### src/rtl/reg_writeback_pkg.sv
// Register-file constants shared by the writeback producer and the register file.
package reg_writeback_pkg;
  localparam int DATA_W = 32;
  localparam int ADDR_W = 5;
  localparam logic [ADDR_W-1:0] LINK_REG = 5'd31;
  localparam logic [ADDR_W-1:0] REG_ZERO = 5'd0;
endpackage

### src/rtl/reg_writeback_link_fifo.sv
// Small FIFO with registered count; full/empty come from the count only, so a
// pop in the same cycle does not free a slot for a push.
module link_fifo #(
  parameter int DEPTH  = 2,
  parameter int DATA_W = 32
) (
  input  logic              clk,
  input  logic              reset,
  input  logic              push_i,
  input  logic [DATA_W-1:0] push_data_i,
  input  logic              pop_i,
  output logic              full_o,
  output logic              empty_o,
  output logic [DATA_W-1:0] head_o
);
  localparam int PTR_W = $clog2(DEPTH);
  localparam int CNT_W = PTR_W + 1;

  logic [DATA_W-1:0] mem_q [DEPTH];
  logic [PTR_W-1:0]  rd_ptr_q, rd_ptr_d;
  logic [PTR_W-1:0]  wr_ptr_q, wr_ptr_d;
  logic [CNT_W-1:0]  cnt_q, cnt_d;
  logic              push_ok, pop_ok;

  assign full_o  = (cnt_q == CNT_W'(DEPTH));
  assign empty_o = (cnt_q == '0);
  assign push_ok = push_i & ~full_o;
  assign pop_ok  = pop_i & ~empty_o;
  assign head_o  = mem_q[rd_ptr_q];

  // DEPTH is a power of two, so pointer wrap is the natural overflow.
  always_comb begin
    rd_ptr_d = rd_ptr_q;
    wr_ptr_d = wr_ptr_q;
    cnt_d    = cnt_q;
    if (push_ok) wr_ptr_d = wr_ptr_q + PTR_W'(1);
    if (pop_ok)  rd_ptr_d = rd_ptr_q + PTR_W'(1);
    case ({push_ok, pop_ok})
      2'b10:   cnt_d = cnt_q + CNT_W'(1);
      2'b01:   cnt_d = cnt_q - CNT_W'(1);
      default: cnt_d = cnt_q;
    endcase
  end

  always_ff @(posedge clk or posedge reset) begin
    if (reset) begin
      rd_ptr_q <= '0;
      wr_ptr_q <= '0;
      cnt_q    <= '0;
    end else begin
      rd_ptr_q <= rd_ptr_d;
      wr_ptr_q <= wr_ptr_d;
      cnt_q    <= cnt_d;
    end
  end

  always_ff @(posedge clk) begin
    if (push_ok) mem_q[wr_ptr_q] <= push_data_i;
  end
endmodule

### src/rtl/reg_writeback.sv
// MEM/WB register plus single-port arbitration between normal writeback and
// buffered JAL link writes to r31.
module reg_writeback
  import reg_writeback_pkg::*;
#(
  parameter int DEPTH = 2
) (
  input  logic              clk,
  input  logic              reset,
  input  logic              mem_valid,
  input  logic              mem_regwrite,
  input  logic              mem_memtoreg,
  input  logic [ADDR_W-1:0] mem_nd,
  input  logic [DATA_W-1:0] mem_alu,
  input  logic [DATA_W-1:0] mem_load,
  input  logic              link_req,
  input  logic [DATA_W-1:0] link_data,
  output logic              WriteReg,
  output logic [ADDR_W-1:0] ND,
  output logic [DATA_W-1:0] DI,
  output logic              link_stall,
  output logic              link_pending
);
  logic              wb_valid_q, wb_regwrite_q;
  logic [ADDR_W-1:0] wb_nd_q;
  logic [DATA_W-1:0] wb_data_q, wb_data_d;
  logic              norm_wr;
  logic              link_full, link_empty;
  logic [DATA_W-1:0] link_head;

  assign wb_data_d = mem_memtoreg ? mem_load : mem_alu;

  always_ff @(posedge clk or posedge reset) begin
    if (reset) begin
      wb_valid_q    <= 1'b0;
      wb_regwrite_q <= 1'b0;
      wb_nd_q       <= '0;
      wb_data_q     <= '0;
    end else begin
      wb_valid_q    <= mem_valid;
      wb_regwrite_q <= mem_regwrite;
      wb_nd_q       <= mem_nd;
      wb_data_q     <= wb_data_d;
    end
  end

  // An r0 write frees the port so a pending link entry can drain in that slot.
  assign norm_wr = wb_valid_q & wb_regwrite_q & (wb_nd_q != REG_ZERO);

  link_fifo #(
    .DEPTH (DEPTH),
    .DATA_W(DATA_W)
  ) u_link_fifo (
    .clk        (clk),
    .reset      (reset),
    .push_i     (link_req),
    .push_data_i(link_data),
    .pop_i      (~norm_wr),
    .full_o     (link_full),
    .empty_o    (link_empty),
    .head_o     (link_head)
  );

  assign link_stall   = link_full;
  assign link_pending = ~link_empty;

  always_comb begin
    WriteReg = 1'b0;
    ND       = '0;
    DI       = '0;
    if (norm_wr) begin
      WriteReg = 1'b1;
      ND       = wb_nd_q;
      DI       = wb_data_q;
    end else if (!link_empty) begin
      WriteReg = 1'b1;
      ND       = LINK_REG;
      DI       = link_head;
    end
  end
endmodule

### config.mk
export PLATFORM = ihp-sg13g2
export DESIGN_NAME = reg_writeback
export DESIGN_NICKNAME = d
export VERILOG_FILES = /design/src/rtl/reg_writeback_pkg.sv /design/src/rtl/reg_writeback_link_fifo.sv /design/src/rtl/reg_writeback.sv
export SDC_FILE = /design/constraint.sdc
export NUM_CORES = 1
export LEC_CHECK = 0
export ABC_AREA = 1
export BUFFER_PORTS_ARGS = -buffer_cell sg13g2_buf_1
export CORE_MARGIN = 17
export CORE_UTILIZATION = 55
export CTS_CLUSTER_SIZE = 6
export DETAILED_ROUTE_END_ITERATION = 12
export PLACE_DENSITY = 0.85
export SLEW_MARGIN = 25
export SYNTH_ARGS = -nofsm -noshare
export SYNTH_HDL_FRONTEND = slang
export SYNTH_SLANG_ARGS = --single-unit
### constraint.sdc
create_clock -name clk -period 3.3 [get_ports clk]
set_input_delay 0.33 -clock clk [delete_from_list [all_inputs] [get_ports clk]]
set_output_delay 0.33 -clock clk [all_outputs]
set_load 0.02 [all_outputs]
# --- After elaboration in Yosys (flattened, before gate mapping) ---
# Memories as Yosys holds them, arrays and structs flattened.
# Index checks and enable logic that the tools add are counted.
word_totals:
  reg_bits: 43
  latchBits: 0
  ram_bits: 64
  mem_bits_ro: 0
  input_bits: 107
  output_inout_bits: 40
  elab_cells: 35
  mem_count: 1
op_classes:
  add_sub_neg: 4
  multipliers: 0
  n_div: 0
  magnitude_cmp: 0
  n_eq_ne: 3
  shifts: 0
  mux: 10
  bitwise_logic: 7
  reduce_logical: 3
mem_list:
  columns: ["name", "depth", "width", "rd", "rd_clocked_by_memory_dff", "wr", "line", "text"]
  rows:
  - ["u_link_fifo.mem_q", 2, 32, 1, 0, 1, "reg_writeback_link_fifo.sv:19", "logic [DATA_W-1:0] mem_q [DEPTH];"]
ops:
  columns: ["op", "count"]
  rows:
  - ["$mux W32", 3]
  - ["$mux W5", 2]
  - ["$reduce_bool A5 Y1", 1]
  - ["$and A1 B1 Y1", 4]
  - ["$eq A2 B2 Y1 const B", 2]
  - ["$mux W1", 4]
  - ["$pmux W2 S2", 1]
  - ["$not A1 Y1", 3]
  - ["$add A1 B1 Y1 const B", 2]
  - ["$add A2 B1 Y2 const B", 1]
  - ["$eq A2 B1 Y1 const B", 1]
  - ["$logic_not A2 Y1", 1]
  - ["$reduce_bool A2 Y1", 1]
  - ["$sub A2 B1 Y2 const B", 1]

# --- Depth between registers and ports, before layout ---
# Gate-level depths: netlist (run 1).
logic_depth:
  word_depth: 6
  ltp_mapped: 9
  ltp_nobuf: 7

# --- Modules after synthesis ---
# A second synthesis (run 1) with hierarchy kept.
hier_totals:
  cells_unflattened: 555
  hier_area_um2: 10449.1
modules_own_cells:
  columns: ["module", "n_inst", "cells_per_inst", "area_each_um2", "seq_area_each_um2"]
  rows:
  - ["link_fifo", 1, 350, 6809.4, 3331.2]
  - ["reg_writeback", 1, 205, 3639.7, 1910.6]

# --- Least setup slack after synthesis (run 1) ---
# OpenSTA, ideal clock, no wires.
synth_timing:
  path_kind: "register to output"
  from: "register wb_nd_q[1]"
  to: "output DI[26]"
  arrival_ns: 0.872
  required_time_ns: 2.970
  setup_slack_ns: 2.098
  path_stages_with_launch: 8
  n_path_buf: 2
  cell_sequence: "dfrbpq_1 nor2_2 nand3_1 nand2_2 nand2_2 buf_4 buf_8 o21ai_1"
synth_via:
  elab_chain_len: 3
synth_rtl:
  columns: ["item", "line", "text"]
  rows:
  - ["from (decl)", "reg_writeback.sv:25", "logic [ADDR_W-1:0] wb_nd_q;"]
  - ["from (signal assigned)", "reg_writeback.sv:42", "wb_nd_q <= mem_nd;"]
  - ["$reduce_bool A5 Y1", "reg_writeback.sv:48", "assign norm_wr = wb_valid_q & wb_regwrite_q & (wb_nd_q != REG_ZERO);"]
  - ["$and A1 B1 Y1", "reg_writeback.sv:48", null]
  - ["$mux W32", "reg_writeback.sv:71", "if (norm_wr) begin"]
  - ["to (decl)", "reg_writeback.sv:20", "output logic [DATA_W-1:0] DI,"]
# No other way between the ends.

# --- Worst setup path after layout (run 1) ---
layout_timing:
  from: "register wb_nd_q[3]"
  to: "output DI[15]"
# Same word-level chain as after synthesis.

==> results.toml, run 1 <==
[clock_network]
cts_buffer_depth = 2
htree_levels = 4
cts_tree = "done"
clk_pin_slew_ns = 0.04
ctsResizeCount = 0
postCtsSetupBuffers = 0
hold_buffers = 0
clock_latency_ns = 0.33
cts_root_buf = "buf_4"
numCtsBuffers = 17
clock_sinks = 107

[layout]
seq_area_um2 = 5240
final_util_pct = 70.9
nets = 852
area_delta_synth_final_pct = 22.7
antennaDiodeCount = 0
drive_above_1_share_pct = 3.07
fill_cells = 713
multiInputGateArea_um2 = 2990

[synth]
synth.avg_cell_area_um2 = 17.6
ys_ff_latch = 107
synthCells = 499
yosysSeqAreaShare_pct = 59.7
syn_area_um2 = 8780
ys_types = 17
ys.warnings.count = 1

[timing]
fmax_mhz = 493
tightestPinTransition_ns = 0.288
skew_ns = 0.00425
period_needed_ns = 2.03
fin_crit_sh_pct = 61.5
rsz0062_at_grt = "no"
setup_tns_ns = 0
slew_violations = 0
relSlewSlack_pct = 88.5
final-setup-viol-count = 0
hold_violations = 0
drv_fanout = 1

[worst_setup_path]
required_ns = 2.97
start_kind = "register"
arrival_ns = 1.70
criticalPathCategory = "register to output pin"
crit_chain = "nor2_1 > nand3_1 > nand2_2 > nand2_2 > buf_1 > buf_1 > buf_1 > o21ai_1 > buf_1"
reg2regPathDepth = 11
cpPeakStageDelay_ns = 0.18
cpMostUsedCell = "buf_1"
rrSetupSlack_ns = 1.80
cp-end-kind = "output pin"
cp_max_fo = 8
crit_slowest_cell = "dfrbpq_1"

[worst_hold_path]
hold_class = "input pin to register"
min_path_cells = 1

[run]
maxCapViolCount = 0

[routing]
first_pass_iters = 4
wl_per_cell_um = 23.0
wl_mm = 17.2
ant_nets = 0
drtIter0Drc = 205
drc = 0
viasPerCell = 5.28
num_vias = 3952

[placement]
dp_hpwl_mm = 14.2
gp_congestion = 0.581
numPortBuffers = 146

[run_status]
violations = "max-fanout violations"
status = "finished with violations"

[die]
taps = 0
ios = 147
dieHeight_um = 160
initial_core_util_pct = 57.7
dieArea_um2 = 25700
rows = 32
core_area_um2 = 15200
die_w_um = 160

[global_route]
grt_pass1_wl_mm = 27.6
grt_pass1_vias = 4254
antenna_found_initial = 0
gr-total-overflow = 0
grtUsageTotal_pct = 9.28
grt_max_degree = 17

[pwr]
vdd_drop_max_mv = 5.95
p_leak_nw = 340
powerDensity_nw_per_um2 = 396
-- Yosys cell counts --
library cell / instances / area, µm²
o21ai_1: 133 / 1210
dfrbpq_1: 107 / 5240
nand2_1: 102 / 740
inv_1: 42 / 229
nand2b_1: 34 / 308
mux2_1: 32 / 581
buf_2: 18 / 163
buf_1: 10 / 72.6
nand3_1: 4 / 36.3
xnor2_1: 4 / 58.1
buf_4: 3 / 43.5
nand2_2: 3 / 32.7
inv_2: 2 / 14.5
nor2_1: 2 / 14.5
buf_8: 1 / 23.6
nor2_2: 1 / 10.9
tiehi: 1 / 7.26
-- where the power goes --
part / total (mW) / internal, mW / switching, mW
Clock: 0.670 / 0.370 / 0.300
Combinational: 1.15 / 0.434 / 0.715
Sequential: 2.45 / 2.31 / 0.142
-- cell type report --
type | count | share of cell area, %
Timing Repair Buffer | 196 | 13.2
Multi-Input combinational cell | 315 | 27.7
Sequential cell | 107 | 48.6
Tie cell | 64 | 4.31
Inverter | 44 | 2.26
Clock buffer | 17 | 3.64
Clock inverter | 5 | 0.252
-- path summary, 6_finish.rpt --
kind / startpoint / endpoint
worst max register to register: u_link_fifo.cnt_q[0] / u_link_fifo.mem_q[0][16]
worst min register to register: u_link_fifo.mem_q[1][0] / u_link_fifo.mem_q[1][0]
max in group asynchronous: reset / wb_data_q[15]
worst max-delay path: wb_nd_q[3] / DI[15]
worst min-delay path: mem_nd[0] / wb_nd_q[0]
min in group asynchronous: reset / wb_data_q[10]
-- critical path, delay by kind of cell, from the launching register on --
family          cells  cell delay, ns
buf+inv             4            0.65
simple gates        4            0.40
flops               1            0.18
compound gates      1            0.13
-- state kept, by name (all words and copies together) (netlist names) --
signal / cells
u_link_fifo.mem_q: 64
wb_data_q: 32
wb_nd_q: 5
u_link_fifo.cnt_q: 2
u_link_fifo.rd_ptr_q: 1
u_link_fifo.wr_ptr_q: 1
wb_regwrite_q: 1
wb_valid_q: 1
-- metrics by stage --
step	std cells	hold WS [ns]	setup slack [ns]	total power [mW]	cell area [µm²]
final	748	0.0749	1.27	4.27	10800
after CTS	748	0.0605	1.26	4.29	10800
after detailed placement	726	0.279	1.63	3.61	10400
after global placement	726	0.275	1.71	3.56	10400
after floorplan	562	0.265	2.01	3.26	9240
after global routing	748	0.0460	1.09	4.50	10800
-- routing by layer --
layer	routed length (µm)	GRT usage, %	vias up	share of wire, %
Metal5	0	0	-	0
Metal4	343	0	0	2.0
Metal3	7340	13.8	76	43
Metal2	9490	24.5	1742	55
Metal1	-	-	2134	-
-- cell usage in the layout, fill, tap and decap left out --
cell type,count
buf_8,16
nand2b_1,34
dfrbpq_1,107
buf_4,1
buf_1,196
inv_1,47
nand2_1,102
nand3_1,4
inv_2,2
o21ai_1,133
xnor2_1,4
nor2_2,1
nand2_2,3
nor2_1,2
tiehi,64
mux2_1,32
-- cell families after synthesis --
group | share of synthesized area [%]
AO/OA/AOI/OAI | 13.7
XOR/XNOR | 0.661
buffers and inverters | 6.22
flip-flops | 59.7
multiplexers | 6.61
other | 0.0826
AND/OR/NAND/NOR | 13.0
Note: power is estimated with default switching activity, not from simulation.
==> run 2, diff against run 1 <==
--- a/config.mk
+++ b/config.mk
@@ -5,13 +5,13 @@
 export SDC_FILE = /design/constraint.sdc
 export NUM_CORES = 1
 export LEC_CHECK = 0
-export ABC_AREA = 1
+export ABC_AREA = 0
 export BUFFER_PORTS_ARGS = -buffer_cell sg13g2_buf_1
 export CORE_MARGIN = 17
-export CORE_UTILIZATION = 55
+export CORE_UTILIZATION = 53
 export CTS_CLUSTER_SIZE = 6
 export DETAILED_ROUTE_END_ITERATION = 12
-export PLACE_DENSITY = 0.85
+export PLACE_DENSITY = 0.82
 export SLEW_MARGIN = 25
 export SYNTH_ARGS = -nofsm -noshare
 export SYNTH_HDL_FRONTEND = slang
==> constraint.sdc (replaced) <==
create_clock -name clk -period 1.9 [get_ports clk]
set_input_delay 0.19 -clock clk [delete_from_list [all_inputs] [get_ports clk]]
set_output_delay 0.19 -clock clk [all_outputs]
set_load 0.02 [all_outputs]
==> results.toml, run 2 <==
[run_status]
status = "finished with violations"
violations = "max-fanout violations"

[clock_network]
numCtsBuffers = 17
htree_levels = 4
cts_buffer_depth = 2
cts_tree = "done"
clock_sinks = 107
clk_pin_slew_ns = 0.04
clock_latency_ns = 0.34
cts_root_buf = "buf_4"

[synth]
syn_area_um2 = 8980
yosysSeqAreaShare_pct = 58.3
ys.warnings.count = 1
synth.avg_cell_area_um2 = 22.6
synthTopCellsByCount = "107 x dfrbpq_1, 94 x mux2_1, 38 x a21oi_1"
synth_top_area_share_pct = 58.3
synthCells = 397
ys_dominant_reg_cell = "dfrbpq_1"
ys_ff_latch = 107
synth_area_leaders = "dfrbpq_1 58%, mux2_1 19%, a21o_1 4.9%, a21oi_1 3.8%, nor2b_1 3.3%"
ys_types = 27
post-synth-top-area-cell = "dfrbpq_1"
synth.most_common_cell = "dfrbpq_1"

[timing]
hold_violations = 0
fin_crit_sh_pct = 92.2
slew_violations = 0
tightestPinTransition_ns = 0.262
final-setup-viol-count = 0
fmax_mhz = 571
relSlewSlack_pct = 89.5
drv_fanout = 1
period_needed_ns = 1.75
skew_ns = 0.00312

[pwr]
vdd_drop_max_mv = 6.73
powerDensity_nw_per_um2 = 669
p_leak_nw = 388

[worst_setup_path]
rrSetupSlack_ns = 0.58
cp_max_fo = 7
start_kind = "register"
arrival_ns = 1.56
required_ns = 1.71
criticalPathCategory = "register to output pin"
cp-end-kind = "output pin"
reg2regPathDepth = 6

[layout]
top_register = "u_link_fifo.mem_q"
final_util_pct = 68.9
fill_cells = 728
final_cell_area_um2 = 11100
mostFrequentLayoutCells = "198 x buf_1, 107 x dfrbpq_1, 94 x mux2_1"
final_common_cell = "buf_1"
largest_reg_flops = 64
area_delta_synth_final_pct = 24.0
largest_registers = "u_link_fifo.mem_q (64), wb_data_q (32), wb_nd_q (5)"
drive_above_1_share_pct = 4.97
nets = 768
antennaDiodeCount = 0

[routing]
num_vias = 3592
first_pass_iters = 4
wl_mm = 17.1
drc = 0
viasPerCell = 5.41
drtIter0Drc = 154
ant_nets = 0
wl_per_cell_um = 25.7

[die]
die_w_um = 164
ios = 147
taps = 0
core_area_um2 = 16200
dieArea_um2 = 27000
rows = 33
initial_core_util_pct = 55.6
dieHeight_um = 164

[placement]
gp_congestion = 0.595
numPortBuffers = 146
dp_hpwl_mm = 13.9
placed_area_um2 = 10600

[global_route]
grtUsageTotal_pct = 8.78
grt_max_degree = 17
antenna_found_initial = 0
gr-total-overflow = 0
grt_pass1_wl_mm = 26.5
grt_pass1_vias = 3897

[worst_hold_path]
min_path_cells = 2
hold_class = "input pin to register"

[run]
maxCapViolCount = 0
## run 2: worst paths after layout
kind | from | to
max | wb_nd_q[2] | DI[25]
min | mem_alu[10] | wb_data_q[10]
max reg2reg | u_link_fifo.cnt_q[0] | u_link_fifo.mem_q[0][15]
min reg2reg | u_link_fifo.wr_ptr_q | u_link_fifo.wr_ptr_q
max in group asynchronous | reset | u_link_fifo.cnt_q[0]
min in group asynchronous | reset | wb_data_q[0]
## run 2: cell type report
type | instances | area [µm²] | share of cell area [%]
clock buffers | 17 | 392 | 3.52
clock inverters | 5 | 27.2 | 0.244
inverters | 8 | 43.5 | 0.391
multi-input cells | 251 | 3320 | 29.8
flip-flops and latches | 107 | 5240 | 47.1
tie cells | 64 | 464 | 4.17
repair buffers | 212 | 1650 | 14.8
## run 2: logic make-up (layout without fill, tap and decap cells)
group                     after synthesis  after routing  synth area share [%]
other                                   1             64                0.0808
AOI/OAI and AO/OA                      75             75                  9.01
buffers and inverters                  38            242                  4.68
xor gates and xnor gates                2              2                 0.323
muxes                                  96             96                  19.4
DFF                                   107            107                  58.3
and+or+nand+nor                        78             78                  8.14
## run 2: stage by stage
stage                     setup TNS, ns  cells  total power, mW  hold slack [ns]  worst slack, ns
final                                 0    664             7.45           0.0380            0.149
after global routing            -0.0268    664             7.83         0.000872          -0.0268
after CTS                             0    664             7.50           0.0217           0.0809
after detailed placement              0    635             6.31            0.274            0.453
after global placement                0    635             6.22            0.273            0.524
after floorplan                       0    460             5.78            0.222            0.752
## run 2: report_power, final
| group | internal, mW | switching (mW) |
|---|---|---|
| logic | 1.05 | 0.936 |
| clock network | 0.644 | 0.526 |
| registers | 4.04 | 0.260 |
## run 2: layer usage
| layer | global-route usage, % | routed length (µm) | vias to the layer above |
|---|---|---|---|
| Metal1 | - | - | 1948 |
| Metal2 | 23.6 | 9820 | 1604 |
| Metal4 | 0.102 | 269 | 2 |
| Metal5 | 0 | 9 | - |
| Metal3 | 12.7 | 6990 | 38 |
## run 2: worst max-delay path, cell delays in order (launching register included)
cell      delay [ns]
dfrbpq_1        0.19
nor4_2          0.17
a21oi_2         0.16
buf_1           0.15
buf_1           0.14
nor3_1          0.17
a21o_1          0.12
buf_1           0.13
## run 2: what timing repair did
item / in CTS / in global routing
setup endpoints to repair: 0 / 11
endpoints found under the hold margin: 7 / 0
setup buffers: 0 / 0
hold buffers: 7 / 0
resized for setup: 0 / 1
==> run 3, diff against run 2 <==
--- a/config.mk
+++ b/config.mk
@@ -9,7 +9,6 @@
 export BUFFER_PORTS_ARGS = -buffer_cell sg13g2_buf_1
 export CORE_MARGIN = 17
 export CORE_UTILIZATION = 53
-export CTS_CLUSTER_SIZE = 6
 export DETAILED_ROUTE_END_ITERATION = 12
 export PLACE_DENSITY = 0.82
 export SLEW_MARGIN = 25
==> constraint.sdc (replaced) <==
create_clock -name clk -period 1.9 [get_ports clk]
set_input_delay 0.38 -clock clk [delete_from_list [all_inputs] [get_ports clk]]
set_output_delay 0.38 -clock clk [all_outputs]
set_load 0.02 [all_outputs]
==> results.toml, run 3 (synthesis gave the netlist of run 2 again) <==
[layout]
final_common_cell = "buf_1"
largest_registers = "u_link_fifo.mem_q (64), wb_data_q (32), wb_nd_q (5)"
final_cell_area_um2 = 11000
nets = 756
instances_no_fill = 652
area_delta_synth_final_pct = 22.2
mostFrequentLayoutCells = "186 x buf_1, 107 x dfrbpq_1, 94 x mux2_1"
antennaDiodeCount = 0
largest_reg_flops = 64
drive_above_1_share_pct = 6.29
top_register = "u_link_fifo.mem_q"

[clock_network]
hold_buffers = 0
clk_pin_slew_ns = 0.04
clock_sinks = 107
postCtsSetupBuffers = 0
clock_latency_ns = 0.34
htree_levels = 4
cts_tree = "done"
cts_buffer_depth = 2
cts_root_buf = "buf_4"
numCtsBuffers = 17

[pwr]
power_mw = 7.43
p_int_mw = 5.72
pwr-share-clk_pct = 15.7
seqPwrFrac_pct = 57.7
swShare_pct = 23.1
powerDensity_nw_per_um2 = 677
p_leak_nw = 393
comb_power_share_pct = 26.6
p_sw_mw = 1.71
vdd_drop_max_mv = 8.37

[routing]
viasPerCell = 5.38
ant_nets = 0
drc = 0
drtIter0Drc = 153
first_pass_iters = 4
wl_per_cell_um = 25.9
num_vias = 3506
wl_mm = 16.9

[worst_setup_path]
cp_max_fo = 7
required_ns = 1.52
reg2regPathDepth = 5
worst_r2r_startpoint = "u_link_fifo.cnt_q[0]"
rrSetupSlack_ns = 0.61
reg2reg_to = "u_link_fifo.mem_q[0][10]"
arrival_ns = 1.41
start_kind = "register"
criticalPathCategory = "register to output pin"
cp-end-kind = "output pin"

[placement]
dp_hpwl_mm = 13.6
post-place-ws_ns = 0.351
place_inst = 630
gp_congestion = 0.575
placed_area_um2 = 10500
numPortBuffers = 146

[run_status]
violations = "max-fanout violations"
status = "finished with violations"

[die]
core_area_um2 = 16200
rows = 33
taps = 0
initial_core_util_pct = 55.6
dieHeight_um = 164
dieArea_um2 = 27000
ios = 147
die_w_um = 164

[timing]
tightestPinTransition_ns = 0.280
relSlewSlack_pct = 88.8
fmax_mhz = 558
fin_crit_sh_pct = 94.4
slew_violations = 0
hold_violations = 0
skew_ns = 0.00395
period_needed_ns = 1.79
hold_ws_ns = 0.120
worst_slack_ns = 0.107
final-setup-viol-count = 0
drv_fanout = 1

[worst_hold_path]
min_from = "mem_nd[4]"
hold_end = "wb_nd_q[4]"
min_path_cells = 1
hold_class = "input pin to register"

[global_route]
grtUsageTotal_pct = 8.51
grt_max_degree = 17
grt_pass1_vias = 3759
gr-total-overflow = 0
antenna_found_initial = 0
grt_pass1_wl_mm = 25.6

[run]
maxCapViolCount = 0
## run 3: cell count changes in the layout (fill, tap and decap cells not counted), sizes merged
cell,delta
dlygate4sd3,-7
buf,-5
## run 3: through the flow
step / setup TNS [ns] / util [%]
4_1_cts: 0 / 67.7
6_report: 0 / 67.9
5_1_grt: -0.0196 / 67.9
3_5_place_dp: 0 / 65.1
2_1_floorplan: 0 / -
3_3_place_gp: 0 / 65.1
## run 3: power groups by stage
stage	logic [mW]	registers, mW	clock network [mW]
global route	2.16	4.35	1.29
floorplan	1.56	4.22	0
global placement	1.91	4.28	0
finish	1.98	4.29	1.17
detailed placement	1.96	4.32	0
CTS	1.98	4.29	1.19
## run 3: what timing repair did
action                                  4_1_cts  5_1_grt
endpoints found under the hold margin         0        0
endpoints found under the setup margin        2       22
resized for setup                             1       11
## run 3: worst max path at each step
stage	end	startpoint	depth (start not counted)
2_1_floorplan	u_link_fifo.cnt_q[0]	reset	1
3_3_place_gp	DI[20]	wb_nd_q[2]	8
3_5_place_dp	DI[20]	wb_nd_q[2]	8
4_1_cts	DI[11]	wb_nd_q[1]	8
5_1_grt	DI[20]	wb_nd_q[2]	8
6_report	DI[11]	wb_nd_q[1]	8
## run 3: layer usage
metal / wire [µm] / up-vias / share of wire [%] / GRT usage, %
Metal1: - / 1922 / - / -
Metal2: 9860 / 1551 / 58 / 23.0
Metal3: 6780 / 33 / 40 / 12.2
Metal4: 227 / 0 / 1.3 / 0
Metal5: 0 / - / 0 / 0
## run 3: cell type report
class,instances,area [µm²]
clock buffer,17,392
inverter,8,43.5
fill,750,5190
clock inverter,5,27.2
multi-input combinational,251,3320
sequential,107,5240
timing repair buffer,200,1480
tie,64,464
## run 3: critical path, cell delays in order (launching register included)
cell	delay, ns
dfrbpq_1	0.19
nor4_2	0.16
a21oi_2	0.10
buf_4	0.11
buf_2	0.11
buf_1	0.11
nor3_1	0.11
a21o_1	0.09
buf_2	0.10
